File: src/rtl/fetch_stage.sv
// Instruction fetch front end: owns the PC, requests words from icache and buffers them
// in an in-order prefetch queue. Optional perf counters are built when FETCH_PERF_EN is defined.
module fetch_stage #(
  parameter logic [31:0] PC_INIT = 32'h0000_0000,
  parameter int          QDEPTH  = 2
) (
  input  logic        CLK,
  input  logic        RST,
  input  logic        ihit,
  input  logic [31:0] imemload,
  output logic        imemREN,
  output logic [31:0] imemaddr,
  input  logic        redirect,
  input  logic [31:0] redirect_pc,
  input  logic        halt,
  input  logic        id_ready,
  output logic        if_valid,
  output logic [31:0] if_instr,
  output logic [31:0] if_pc,
  output logic [31:0] if_npc,
  output logic [31:0] fetch_cnt,
  output logic [31:0] stall_cnt
);

  localparam int PTR_W = $clog2(QDEPTH);
  localparam int CNT_W = PTR_W + 1;
  localparam logic [CNT_W-1:0] FULL = CNT_W'(QDEPTH);

  logic [31:0]      pc;
  logic [PTR_W-1:0] rd_ptr;
  logic [PTR_W-1:0] wr_ptr;
  logic [CNT_W-1:0] count;
  logic             halted;

  logic [31:0] q_pc    [QDEPTH];
  logic [31:0] q_instr [QDEPTH];

  logic req;
  logic enq;
  logic deq;
  logic stall;

  // QDEPTH is a power of two, so the natural pointer wrap is the modulo.
  function automatic logic [PTR_W-1:0] ptr_inc(input logic [PTR_W-1:0] p);
    return p + PTR_W'(1);
  endfunction

  function automatic logic [31:0] word_align(input logic [31:0] a);
    return {a[31:2], 2'b00};
  endfunction

  // Full check looks at registered count only, so a same-cycle dequeue never unblocks a request.
  assign req      = !RST && !halted && !redirect && (count < FULL);
  assign enq      = req && ihit;
  assign stall    = req && !ihit;
  assign deq      = if_valid && id_ready;

  assign imemREN  = req;
  assign imemaddr = pc;

  // Control state
  always_ff @(posedge CLK) begin
    if (RST) begin
      pc     <= PC_INIT;
      rd_ptr <= '0;
      wr_ptr <= '0;
      count  <= '0;
      halted <= 1'b0;
    end else begin
      if (halt) halted <= 1'b1;
      if (redirect) begin
        pc     <= word_align(redirect_pc);
        rd_ptr <= '0;
        wr_ptr <= '0;
        count  <= '0;
      end else begin
        if (enq) begin
          wr_ptr <= ptr_inc(wr_ptr);
          pc     <= pc + 32'd4;
        end
        if (deq) rd_ptr <= ptr_inc(rd_ptr);
        case ({enq, deq})
          2'b10:   count <= count + CNT_W'(1);
          2'b01:   count <= count - CNT_W'(1);
          default: count <= count;
        endcase
      end
    end
  end

  // Queue storage: data only, never reset
  always_ff @(posedge CLK) begin
    if (enq) begin
      q_pc[wr_ptr]    <= pc;
      q_instr[wr_ptr] <= imemload;
    end
  end

  assign if_valid = (count != '0);
  assign if_pc    = q_pc[rd_ptr];
  assign if_instr = q_instr[rd_ptr];
  assign if_npc   = q_pc[rd_ptr] + 32'd4;

`ifdef FETCH_PERF_EN
  logic [31:0] fetch_q;
  logic [31:0] stall_q;

  always_ff @(posedge CLK) begin
    if (RST) begin
      fetch_q <= '0;
      stall_q <= '0;
    end else begin
      if (enq)   fetch_q <= fetch_q + 32'd1;
      if (stall) stall_q <= stall_q + 32'd1;
    end
  end

  assign fetch_cnt = fetch_q;
  assign stall_cnt = stall_q;
`else
  logic unused_stall;
  assign unused_stall = stall;
  assign fetch_cnt    = '0;
  assign stall_cnt    = '0;
`endif

endmodule

File: config.mk
export PLATFORM = asap7
export DESIGN_NAME = fetch_stage
export DESIGN_NICKNAME = d
export VERILOG_FILES = /design/src/rtl/fetch_stage.sv
export SDC_FILE = /design/constraint.sdc
export NUM_CORES = 1
export LEC_CHECK = 0
export BUFFER_PORTS_ARGS = -buffer_cell BUFx2_ASAP7_75t_R
export CAP_MARGIN = 10
export CORE_AREA = 1 1 17.8 18
export CORNER = TC
export CTS_CLUSTER_SIZE = 24
export DETAILED_ROUTE_END_ITERATION = 10
export DIE_AREA = 0 0 18.8 19
export PLACE_DENSITY = 0.7
export SETUP_SLACK_MARGIN = 50.0
export SYNTH_ARGS = -nofsm -noshare
export SYNTH_HDL_FRONTEND = slang
export SYNTH_SLANG_ARGS = --single-unit
File: constraint.sdc
# times in ps, capacitances in fF
create_clock -name CLK -period 790 [get_ports CLK]
set_input_delay 39.5 -clock CLK [delete_from_list [all_inputs] [get_ports CLK]]
set_output_delay 39.5 -clock CLK [all_outputs]
set_load 1 [all_outputs]
* Yosys cells after proc, flatten, opt, wreduce, memory -nomap -nowiden
Memory sizes are Yosys's and may differ from the RTL's. A register that Yosys moved wholly into a read port is not among the register bits.
Index checks and enable logic that the tools add are counted.
** Word-level totals
- Memories :: 2
- Register bits :: 37
- RAM bits :: 128
- Word-level logic and storage cells :: 38
- Bits of input ports :: 70
** Cells by class
- Magnitude comparators :: 1
- Add/subtract/negate cells :: 6
- Reductions and logical operators :: 12
- Equal/unequal tests :: 2
- Mux-type cells :: 9
** Memory list
- q_instr :: depth 2, width 32, read ports 1, clocked after memory_dff 1, wr ports 1, line 36 : logic [31:0] q_instr [QDEPTH];
- q_pc :: depth 2, width 32, read ports 1, clocked after memory_dff 1, wr ports 1, line 35 : logic [31:0] q_pc [QDEPTH];
** Operator list (number)
- 32-bit by 3-bit adder with 32-bit output (second input constant) :: 2
- 32-bit two-way mux :: 2
- 1-bit two-way mux :: 6
- 2-bit nonzero test :: 3
- 1-bit logical AND :: 5
- 2-bit one-hot mux with 2 select lines :: 1
- 1-bit logical NOT :: 3
- 1-bit adder (second input constant) :: 2
- 2-bit by 1-bit adder with 2-bit output (second input constant) :: 1
- 2-bit by 1-bit equality test with 1-bit output (second input constant) :: 1
- 2-bit equality test (second input constant) :: 1
- 2-bit less-than comparator (second input constant) :: 1
- 2-bit OR reduction :: 1
- 2-bit by 1-bit subtractor with 2-bit output (second input constant) :: 1

* Depth between registers and ports, before layout
Gate-level depths: netlist of the first run.
- Depth after elaboration :: 7
- Mapped depth :: 9
- Gate-level depth less buffers :: 6

* Worst setup path after synthesis of the first run
Ideal clock, no wire load.
- Path type :: flip-flop to output port
- Start :: register with a tool-made name
- End :: output if_npc[31]
- Setup slack :: 433.0 ps
- Data required time :: 750.5 ps
- Path buffers :: 2
- Arrival :: 317.5 ps
- Cell stages (with the launch flop) :: 9
- Cell sequence :: DFFHQNx1 > BUFx3 > OR4x1 > OA21x2 > OR3x1 > OR5x1 > BUFx3 > OR4x1 > XNOR2x1
** RTL lines
- to (decl) :: line 20 : output logic [31:0] if_npc,

==> results of run 1 <==
-- cell type report --
type | instances | area share (%)
clock buffers | 20 | 2.88
repair buffers | 293 | 14.4
inverters | 106 | 3.10
well taps | 124 | 2.41
flip-flops and latches | 160 | 31.2
clock inverters | 12 | 2.06
tie cells | 70 | 2.04
multi-input cells | 648 | 42.0
-- where the power goes --
group / total (mW) / switching, mW / internal [mW]
clock: 0.238 / 0.111 / 0.127
combinational: 0.232 / 0.0921 / 0.140
sequential: 0.329 / 0.0313 / 0.298
-- cells by family (layout without fill, tap and decap cells) --
kind of cell	Yosys count	in the layout	share of synthesized area [%]
buffers and inverters	241	431	11.7
other	1	70	0.0352
DFF	160	160	37.6
AOI/OAI and AO/OA	287	287	22.9
and+or+nand+nor	332	332	24.0
xor gates and xnor gates	29	29	3.78
-- cell usage after synthesis, drive strengths merged --
library cell  number
NAND2            104
AO32              16
NOR3               2
XNOR2             26
AOI21              8
AOI211             1
OA22               1
INV              106
AO21             107
AND4               3
XOR2               3
OR3               53
OR5                7
NOR2              56
OA21             140
OA211              3
AND3               7
TIELO              1
BUF              135
AND2              66
DFFHQN           160
AO22               5
OR2               14
AND5               1
OR4               19
OAI21              6
-- layer usage --
metal  vias up  part of all wire, %
M1        3794                    -
M2        4880                   40
M3         590                   45
M4         155                   11
M5           0                  3.9
M6           0                    0
M7           -                    0
-- repair_timing --
item | 4_1_cts | 5_1_grt
setup buffers | 0 | 0
endpoints found under the setup margin | 0 | 0
hold buffers | 95 | 1
endpoints found under the hold margin | 91 | 1
-- worst reg2reg max path, delay by kind of cell (launching register included) --
| family | cells | stage delay, ps |
|---|---|---|
| buffers and inverters | 1 | 86 |
| AOI/OAI and AO/OA | 1 | 24 |
| DFF | 1 | 69 |
| and+or+nand+nor | 4 | 247 |
-- metrics by stage --
stage	hold slack, ps	util [%]	instance area [µm²]	total power, mW
finish	4.07	53.5	150	0.799
global route	0.373	53.5	150	0.824
CTS	0.956	53.4	150	0.803
detailed placement	64.8	48.3	135	0.562
global placement	65.2	48.3	135	0.560
floorplan	47.7	-	127	0.505
-- state kept, by name, indices dropped and copies added, names as in the netlist, named ones only --
register  cells
wr_ptr        1
q_pc         60
count         2
q_instr      64
imemaddr     30
halted        1
rd_ptr        1
-- worst max path at each step --
stage | start | end | slack, ps | depth (start not counted)
after global routing | register | if_npc[31] | 118 | 7
after CTS | register | if_npc[31] | 136 | 7
after floorplan | register | if_npc[31] | 433 | 8
after detailed placement | register | if_npc[31] | 230 | 7
final | register | if_npc[31] | 144 | 7
after global placement | register | if_npc[31] | 233 | 7
==> qor.yml, run 1 <==
clock_network:
  cts-resized-gates: 0
  cts_sinks: 160
  clk_pin_slew_ps: 20
  cts_root_buf: "BUFx4"
  htreeDepth: 4
  cts_tree: "built"
  numCtsBuffers: 17
  clock_latency_ps: 87
  cts.path.max_buffers: 2
synthesis:
  synthCells: 1050
  netlist.area_leader.share_pct: 37.6
  synth.avg_cell_area_um2: 0.118
  synth_cell_types: 29
  yosys-top-cells-area: "DFFHQNx1 38%, OA21x2 12%, BUFx2 7.6%, AO21x1 7.5%, NAND2x1 7.3%"
  ys_warn_count: 1
  seq_area_frac_synth_pct: 37.6
  synth_area_um2: 124
  yosysTopAreaCell: "DFFHQNx1"
  ys_ff_latch: 160
setup_path:
  arrival_ps: 607
  crit_required_ps: 751
  end_kind: "output pin"
  worstReg2RegEnd: "q_instr[0][11]$_DFFE_PP_"
  critPathSlowestCell: "DFFHQNx3"
  crit_top_cell: "OR4x1"
  slowest_delay_ps: 121
  critical_path_class: "reg -> out"
  start_kind: "register"
  crit_buf_inv: 2
  crit_fanout: 41
  critPathTopFamily: "simple AND/OR/NAND/NOR gates"
  r2r_slack_ps: 355
  worstRegToRegCells: 6
  cp_cell_sequence: "INVx2 -> AO21x1 -> OR4x1 -> OR5x1 -> OR4x1 -> XNOR2x1 -> BUFx2"
  timing.rr.start: "count[1]$_SDFFE_PP0P_"
final_layout:
  final_common_cell: "BUFx2"
  instances_no_fill: 1433
  layout_common_cells: "288 x BUFx2, 159 x DFFHQNx1, 140 x OA21x2, 107 x AO21x1, 105 x INVx1"
  seqCellArea_um2: 46.7
  n_fill_cell: 1535
  n_antenna_cell: 0
  syn_to_final_growth_pct: 20.7
  drive_gt1_share_pct: 44.1
  multi_input_area_um2: 62.9
  num-nets-final: 1366
min_path:
  holdPathStages: 4
  hold_start: "redirect_pc[2]"
  holdPathEnd: "imemaddr[2]$_SDFFE_PP0P_"
  hold_path_class: "in -> reg"
placement:
  port_buffers: 191
  pre_cts_ws_ps: 230
  place_congestion: 0.521
  dp.final_hpwl_um: 1940
  dpl.cell_count: 1305
flow_run:
  maxCapViolCount: 0
floorplanning:
  coreArea_um2: 280
  fp.dieW_um: 18.8
  std_cell_rows: 62
  die_h_um: 19
  start_util_pct: 44.3
  die_area_um2: 357
  ioPinCount: 264
sta:
  hold_violations: 0
  fin_crit_sh_pct: 81.8
  fin_skew_ps: 6.91
  tightestPinTransition_ps: 228
  max_freq_mhz: 1550
  timing.final.ws_setup_ps: 144
  final_max_slew_viol_count: 0
  max_slew_margin_pct: 28.8
  layout_min_cycle_time_ps: 646
  fin_setup_tns_ps: 0
  setup_viol: 0
  rsz0062_at_grt: "no"
route:
  firstDrtPassIters: 4
  ant_nets: 0
  wl_per_cell_um: 1.90
  drtIter0Drc: 240
  wl_um: 2720
  via_per_inst: 6.57
  vias: 9419
  m3WireLength_um: 1210
  wl_m4_um: 303
  drt-m2-wl_um: 1100
  remaining_drc_errors: 0
power_and_ir_drop:
  p_per_area_nw_per_um2: 5330
  power_leakage_nw: 126
  peakVddDrop_uv: 1610
grt:
  grt_pass1_vias: 8751
  grt_util_m3_pct: 17.2
  use_m4_pct: 3.23
  grt.total_usage_pct: 9.21
  grt_pass1_wl_um: 4270
  grt_busiest_layer: "M2"
  grt_max_degree: 80
  m2_usage_pct: 22.2
  grt-ovfl-total: 0
outcome:
  outcome: "finished clean"
(Power assumes the default switching activity.)
==> run 2: changes to the inputs <==
==> constraint.sdc (replaced) <==
# times in ps, capacitances in fF
create_clock -name CLK -period 677 [get_ports CLK]
set_input_delay 33.85 -clock CLK [delete_from_list [all_inputs] [get_ports CLK]]
set_output_delay 33.85 -clock CLK [all_outputs]
set_load 1 [all_outputs]
==> qor.yml, run 2 (synthesis results as in run 1) <==
grt:
  grt.total_usage_pct: 9.29
  grt-ovfl-total: 0
  grt_pass1_vias: 8774
  grt_max_degree: 51
  grt_pass1_wl_um: 4300
floorplanning:
  die_area_um2: 357
  fp.dieW_um: 18.8
  coreArea_um2: 280
  std_cell_rows: 62
  start_util_pct: 44.3
  ioPinCount: 264
  die_h_um: 19
setup_path:
  critical_path_class: "reg -> out"
  r2r_slack_ps: 269
  crit_top_cell: "OR4x1"
  crit_required_ps: 643
  critPathSlowestCell: "DFFHQNx3"
  end_kind: "output pin"
  crit_fanout: 28
  cp_cell_sequence: "INVx4 -> AO21x1 -> OR4x1 -> OR5x1 -> OR4x1 -> XNOR2x1 -> BUFx2"
  slowest_delay_ps: 98
  start_kind: "register"
  arrival_ps: 541
sta:
  fin_setup_tns_ps: 0
  fin_skew_ps: 7.36
  fin_crit_sh_pct: 84.9
  timing.final.ws_setup_ps: 102
  layout_min_cycle_time_ps: 575
  hold_violations: 0
  tightestPinTransition_ps: 201
  max_slew_margin_pct: 37.0
  final_max_slew_viol_count: 0
  setup_viol: 0
  rsz0062_at_grt: "no"
  max_freq_mhz: 1740
outcome:
  outcome: "finished clean"
placement:
  post_dp_cell_area_um2: 136
  pre_cts_ws_ps: 130
  port_buffers: 191
  dp.final_hpwl_um: 1970
  dpl.cell_count: 1306
  place_congestion: 0.532
final_layout:
  regMostFlops: "q_instr"
  syn_to_final_growth_pct: 22.1
  largest_reg_flops: 64
  instances_no_fill: 1464
  drive_gt1_share_pct: 45.4
  num-nets-final: 1397
  n_antenna_cell: 0
  fin_area_um2: 152
  layout_common_cells: "316 x BUFx2, 159 x DFFHQNx1, 140 x OA21x2, 107 x AO21x1, 105 x INVx1"
  final_common_cell: "BUFx2"
clock_network:
  clock_latency_ps: 88
  htreeDepth: 4
  cts_sinks: 160
  clk_pin_slew_ps: 21
  cts_root_buf: "BUFx4"
  numCtsBuffers: 17
  cts.path.max_buffers: 2
  cts_tree: "built"
power_and_ir_drop:
  peakVddDrop_uv: 1910
  finalPower_uw: 939
  power_leakage_nw: 130
  p_per_area_nw_per_um2: 6190
route:
  drtIter0Drc: 149
  ant_nets: 0
  remaining_drc_errors: 0
  drt-m2-wl_um: 1110
  wl_m4_um: 313
  wl_per_cell_um: 1.91
  vias: 9603
  via_per_inst: 6.56
  wl_um: 2800
  firstDrtPassIters: 3
  m3WireLength_um: 1280
min_path:
  hold_path_class: "in -> reg"
flow_run:
  maxCapViolCount: 0
-- run 2: area by class of cell --
| class | count | area [µm²] |
|---|---|---|
| Sequential cell | 160 | 46.7 |
| Inverter | 106 | 4.68 |
| Tie cell | 70 | 3.06 |
| Clock buffer | 20 | 4.36 |
| Timing Repair Buffer | 324 | 23.9 |
| Tap cell | 124 | 3.62 |
| Fill cell | 1521 | 129 |
| Clock inverter | 12 | 2.41 |
| Multi-Input combinational cell | 648 | 62.9 |
-- run 2: path summary, 6_finish.rpt --
kind | start | end | cells past startpoint
setup / recovery | register | if_npc[31] | 7
hold / removal | RST | imemaddr[27]$_SDFFE_PP0P_ | 4
setup reg to reg | count[1]$_SDFFE_PP0P_ | q_instr[0][14]$_DFFE_PP_ | 6
hold reg to reg | q_pc[0][13]$_DFFE_PP_ | q_pc[0][13]$_DFFE_PP_ | 2
-- run 2: power breakdown --
part           switching, mW  total, mW  internal (mW)
logic                  0.109      0.274          0.165
registers             0.0363      0.384          0.347
clock network          0.132      0.281          0.150
-- run 2: timing repair --
| action | CTS | global route |
|---|---|---|
| pin swaps | 0 | 0 |
| setup buffers | 0 | 1 |
| setup endpoints to repair | 5 | 5 |
| gates resized for setup | 1 | 1 |
| hold buffers | 106 | 19 |
| hold endpoints to repair | 94 | 25 |
-- run 2: metal layers --
| layer | share of wire [%] | GRT usage (%) | up-vias |
|---|---|---|---|
| M2 | 40 | 21.8 | 4980 |
| M7 | 0 | 0 | - |
| M4 | 11 | 3.49 | 157 |
| M5 | 3.5 | 2.42 | 0 |
| M3 | 46 | 17.8 | 610 |
| M1 | - | - | 3856 |
| M6 | 0 | 0 | 0 |
-- run 2: through the flow --
| step | hold slack, ps | utilization [%] |
|---|---|---|
| after global routing | 0.0472 | 54.1 |
| final | 2.17 | 54.1 |
| after floorplan | 42.0 | - |
| after detailed placement | 60.1 | 48.4 |
| after CTS | 0.138 | 53.6 |
| after global placement | 59.7 | 48.4 |
-- run 2: critical path: cells and delay by family, from the launching register on --
kind	cells	cell delay, ps
XOR/XNOR	1	23
flip-flops	1	98
AO/OA/AOI/OAI	1	44
AND/OR/NAND/NOR	3	216
buffers and inverters	2	64
==> run 3: changes to the inputs <==
--- a/config.mk
+++ b/config.mk
@@ -12,7 +12,7 @@
 export CTS_CLUSTER_SIZE = 24
 export DETAILED_ROUTE_END_ITERATION = 10
 export DIE_AREA = 0 0 18.8 19
-export PLACE_DENSITY = 0.7
+export PLACE_DENSITY = 0.73
 export SETUP_SLACK_MARGIN = 50.0
 export SYNTH_ARGS = -nofsm -noshare
 export SYNTH_HDL_FRONTEND = slang
==> constraint.sdc (replaced) <==
# times in ps, capacitances in fF
create_clock -name CLK -period 510 [get_ports CLK]
set_input_delay 25.5 -clock CLK [delete_from_list [all_inputs] [get_ports CLK]]
set_output_delay 25.5 -clock CLK [all_outputs]
set_load 1 [all_outputs]
==> qor.yml, run 3 (synthesis results as in run 1) <==
power_and_ir_drop:
  p_per_area_nw_per_um2: 8040
  clkPwrFrac_pct: 28.5
  combPwrFrac_pct: 31.1
  power_leakage_nw: 140
  finalPower_mw: 1.26
  p_switching_uw: 357
  cell_internal_pwr_uw: 907
  peakVddDrop_uv: 3030
  power_frac_seq_pct: 40.4
  swShare_pct: 28.2
final_layout:
  largest_reg_flops: 64
  n_fill_cell: 1482
  layout_common_cells: "342 x BUFx2, 159 x DFFHQNx1, 140 x OA21x2, 105 x INVx1, 105 x AO21x1"
  final_util_pct: 56.1
  n_antenna_cell: 0
  syn_to_final_growth_pct: 26.6
  drive_gt1_share_pct: 48.3
  num-nets-final: 1460
  final_common_cell: "BUFx2"
  instances_no_fill: 1527
  regMostFlops: "q_instr"
  fin_area_um2: 157
setup_path:
  end_kind: "output pin"
  start_kind: "register"
  r2r_slack_ps: 137
  timing.rr.start: "count[1]$_SDFFE_PP0P_"
  critical_path_class: "reg -> out"
  worstReg2RegEnd: "q_instr[1][17]$_DFFE_PP_"
  endpoint: "if_npc[28]"
  crit_fanout: 8
  worstRegToRegCells: 5
  crit_required_ps: 485
  arrival_ps: 448
clock_network:
  numCtsBuffers: 17
  cts_tree: "built"
  clk_pin_slew_ps: 18
  cts.path.max_buffers: 2
  cts_root_buf: "BUFx4"
  htreeDepth: 4
  clock_latency_ps: 86
  cts_sinks: 160
floorplanning:
  fp.dieW_um: 18.8
  std_cell_rows: 62
  start_util_pct: 44.3
  coreArea_um2: 280
  ioPinCount: 264
  die_h_um: 19
  die_area_um2: 357
sta:
  layout_min_cycle_time_ps: 473
  max_slew_margin_pct: 39.0
  fin_skew_ps: 7.33
  fin_crit_sh_pct: 92.8
  hold_ws_ps: 6.86
  final_max_slew_viol_count: 0
  fin_setup_tns_ps: 0
  hold_violations: 0
  timing.final.ws_setup_ps: 37.0
  tightestPinTransition_ps: 195
  setup_viol: 0
  max_freq_mhz: 2110
  rsz0062_at_grt: "yes"
grt:
  grt.total_usage_pct: 9.48
  grt-ovfl-total: 0
  grt_pass1_vias: 9165
  grt_max_degree: 61
  grt_pass1_wl_um: 4420
placement:
  dpl.cell_count: 1313
  port_buffers: 191
  post_dp_cell_area_um2: 136
  pre_cts_ws_ps: 58.0
  dp.final_hpwl_um: 2010
  place_congestion: 0.532
route:
  drtIter0Drc: 200
  ant_nets: 0
  wl_um: 2850
  firstDrtPassIters: 3
  remaining_drc_errors: 0
  via_per_inst: 6.55
  vias: 10000
  wl_per_cell_um: 1.86
outcome:
  outcome: "finished clean"
min_path:
  hold_path_class: "in -> reg"
  holdPathStages: 5
flow_run:
  maxCapViolCount: 0
run 3: cell types whose count changed in the layout (fill, tap and decap cells not counted), moves of 3 or more:
cell and delta:
BUFx2 +26, BUFx3 +29, BUFx6f +3, CKINVDCx6p67 -3
INVx5 +3, INVx8 -3
run 3: power by group through the flow:
stage          Sequential, mW  Clock [mW]  Combinational, mW
6_report                0.511       0.361              0.393
3_5_place_dp            0.522           0              0.350
5_1_grt                 0.514       0.375              0.414
3_3_place_gp            0.522           0              0.348
4_1_cts                 0.511       0.363              0.390
2_1_floorplan           0.517           0              0.265
run 3: what timing repair did:
item | CTS | global route
gates cloned | 1 | 0
pin swaps | 12 | 9
setup endpoints to repair | 24 | 17
setup buffers | 12 | 6
hold buffers | 163 | 0
gates resized for setup | 24 | 10
hold endpoints to repair | 98 | 0
run 3: cell type report:
cell class | count | area [µm²] | area share, %
multi-input combinational | 648 | 63.0 | 40.1
clock inverter | 10 | 1.46 | 0.928
inverter | 106 | 4.91 | 3.13
tap | 124 | 3.62 | 2.30
tie | 70 | 3.06 | 1.95
timing repair buffer | 387 | 29.7 | 18.9
clock buffer | 22 | 4.68 | 2.98
sequential | 160 | 46.7 | 29.7
run 3: worst min path at each step:
stage | startpoint | to
2_1_floorplan | imemload[0] | q_instr[0][0]$_DFFE_PP_
3_3_place_gp | imemload[22] | q_instr[0][22]$_DFFE_PP_
3_5_place_dp | imemload[16] | q_instr[0][16]$_DFFE_PP_
4_1_cts | redirect_pc[13] | imemaddr[13]$_SDFFE_PP0P_
5_1_grt | redirect_pc[13] | imemaddr[13]$_SDFFE_PP0P_
6_report | redirect_pc[13] | imemaddr[13]$_SDFFE_PP0P_
run 3: layer usage:
layer  track usage [%]  wire [µm]  vias to the layer above
M1                   -          -                     3985
M2                22.5       1080                     5174
M7                   0          0                        -
M6                   0          0                        0
M5                2.22         98                        0
M3                18.5       1330                      686
M4                3.18        339                      161
run 3: critical path, cell delays in order, from the launching register on:
cell and delay (ps):
DFFHQNx3 77, BUFx6f 25, OR4x1 35, OA21x2 20
OR4x1 44, OR5x2 68, OR3x1 44, XNOR2x1 24
BUFx3 19
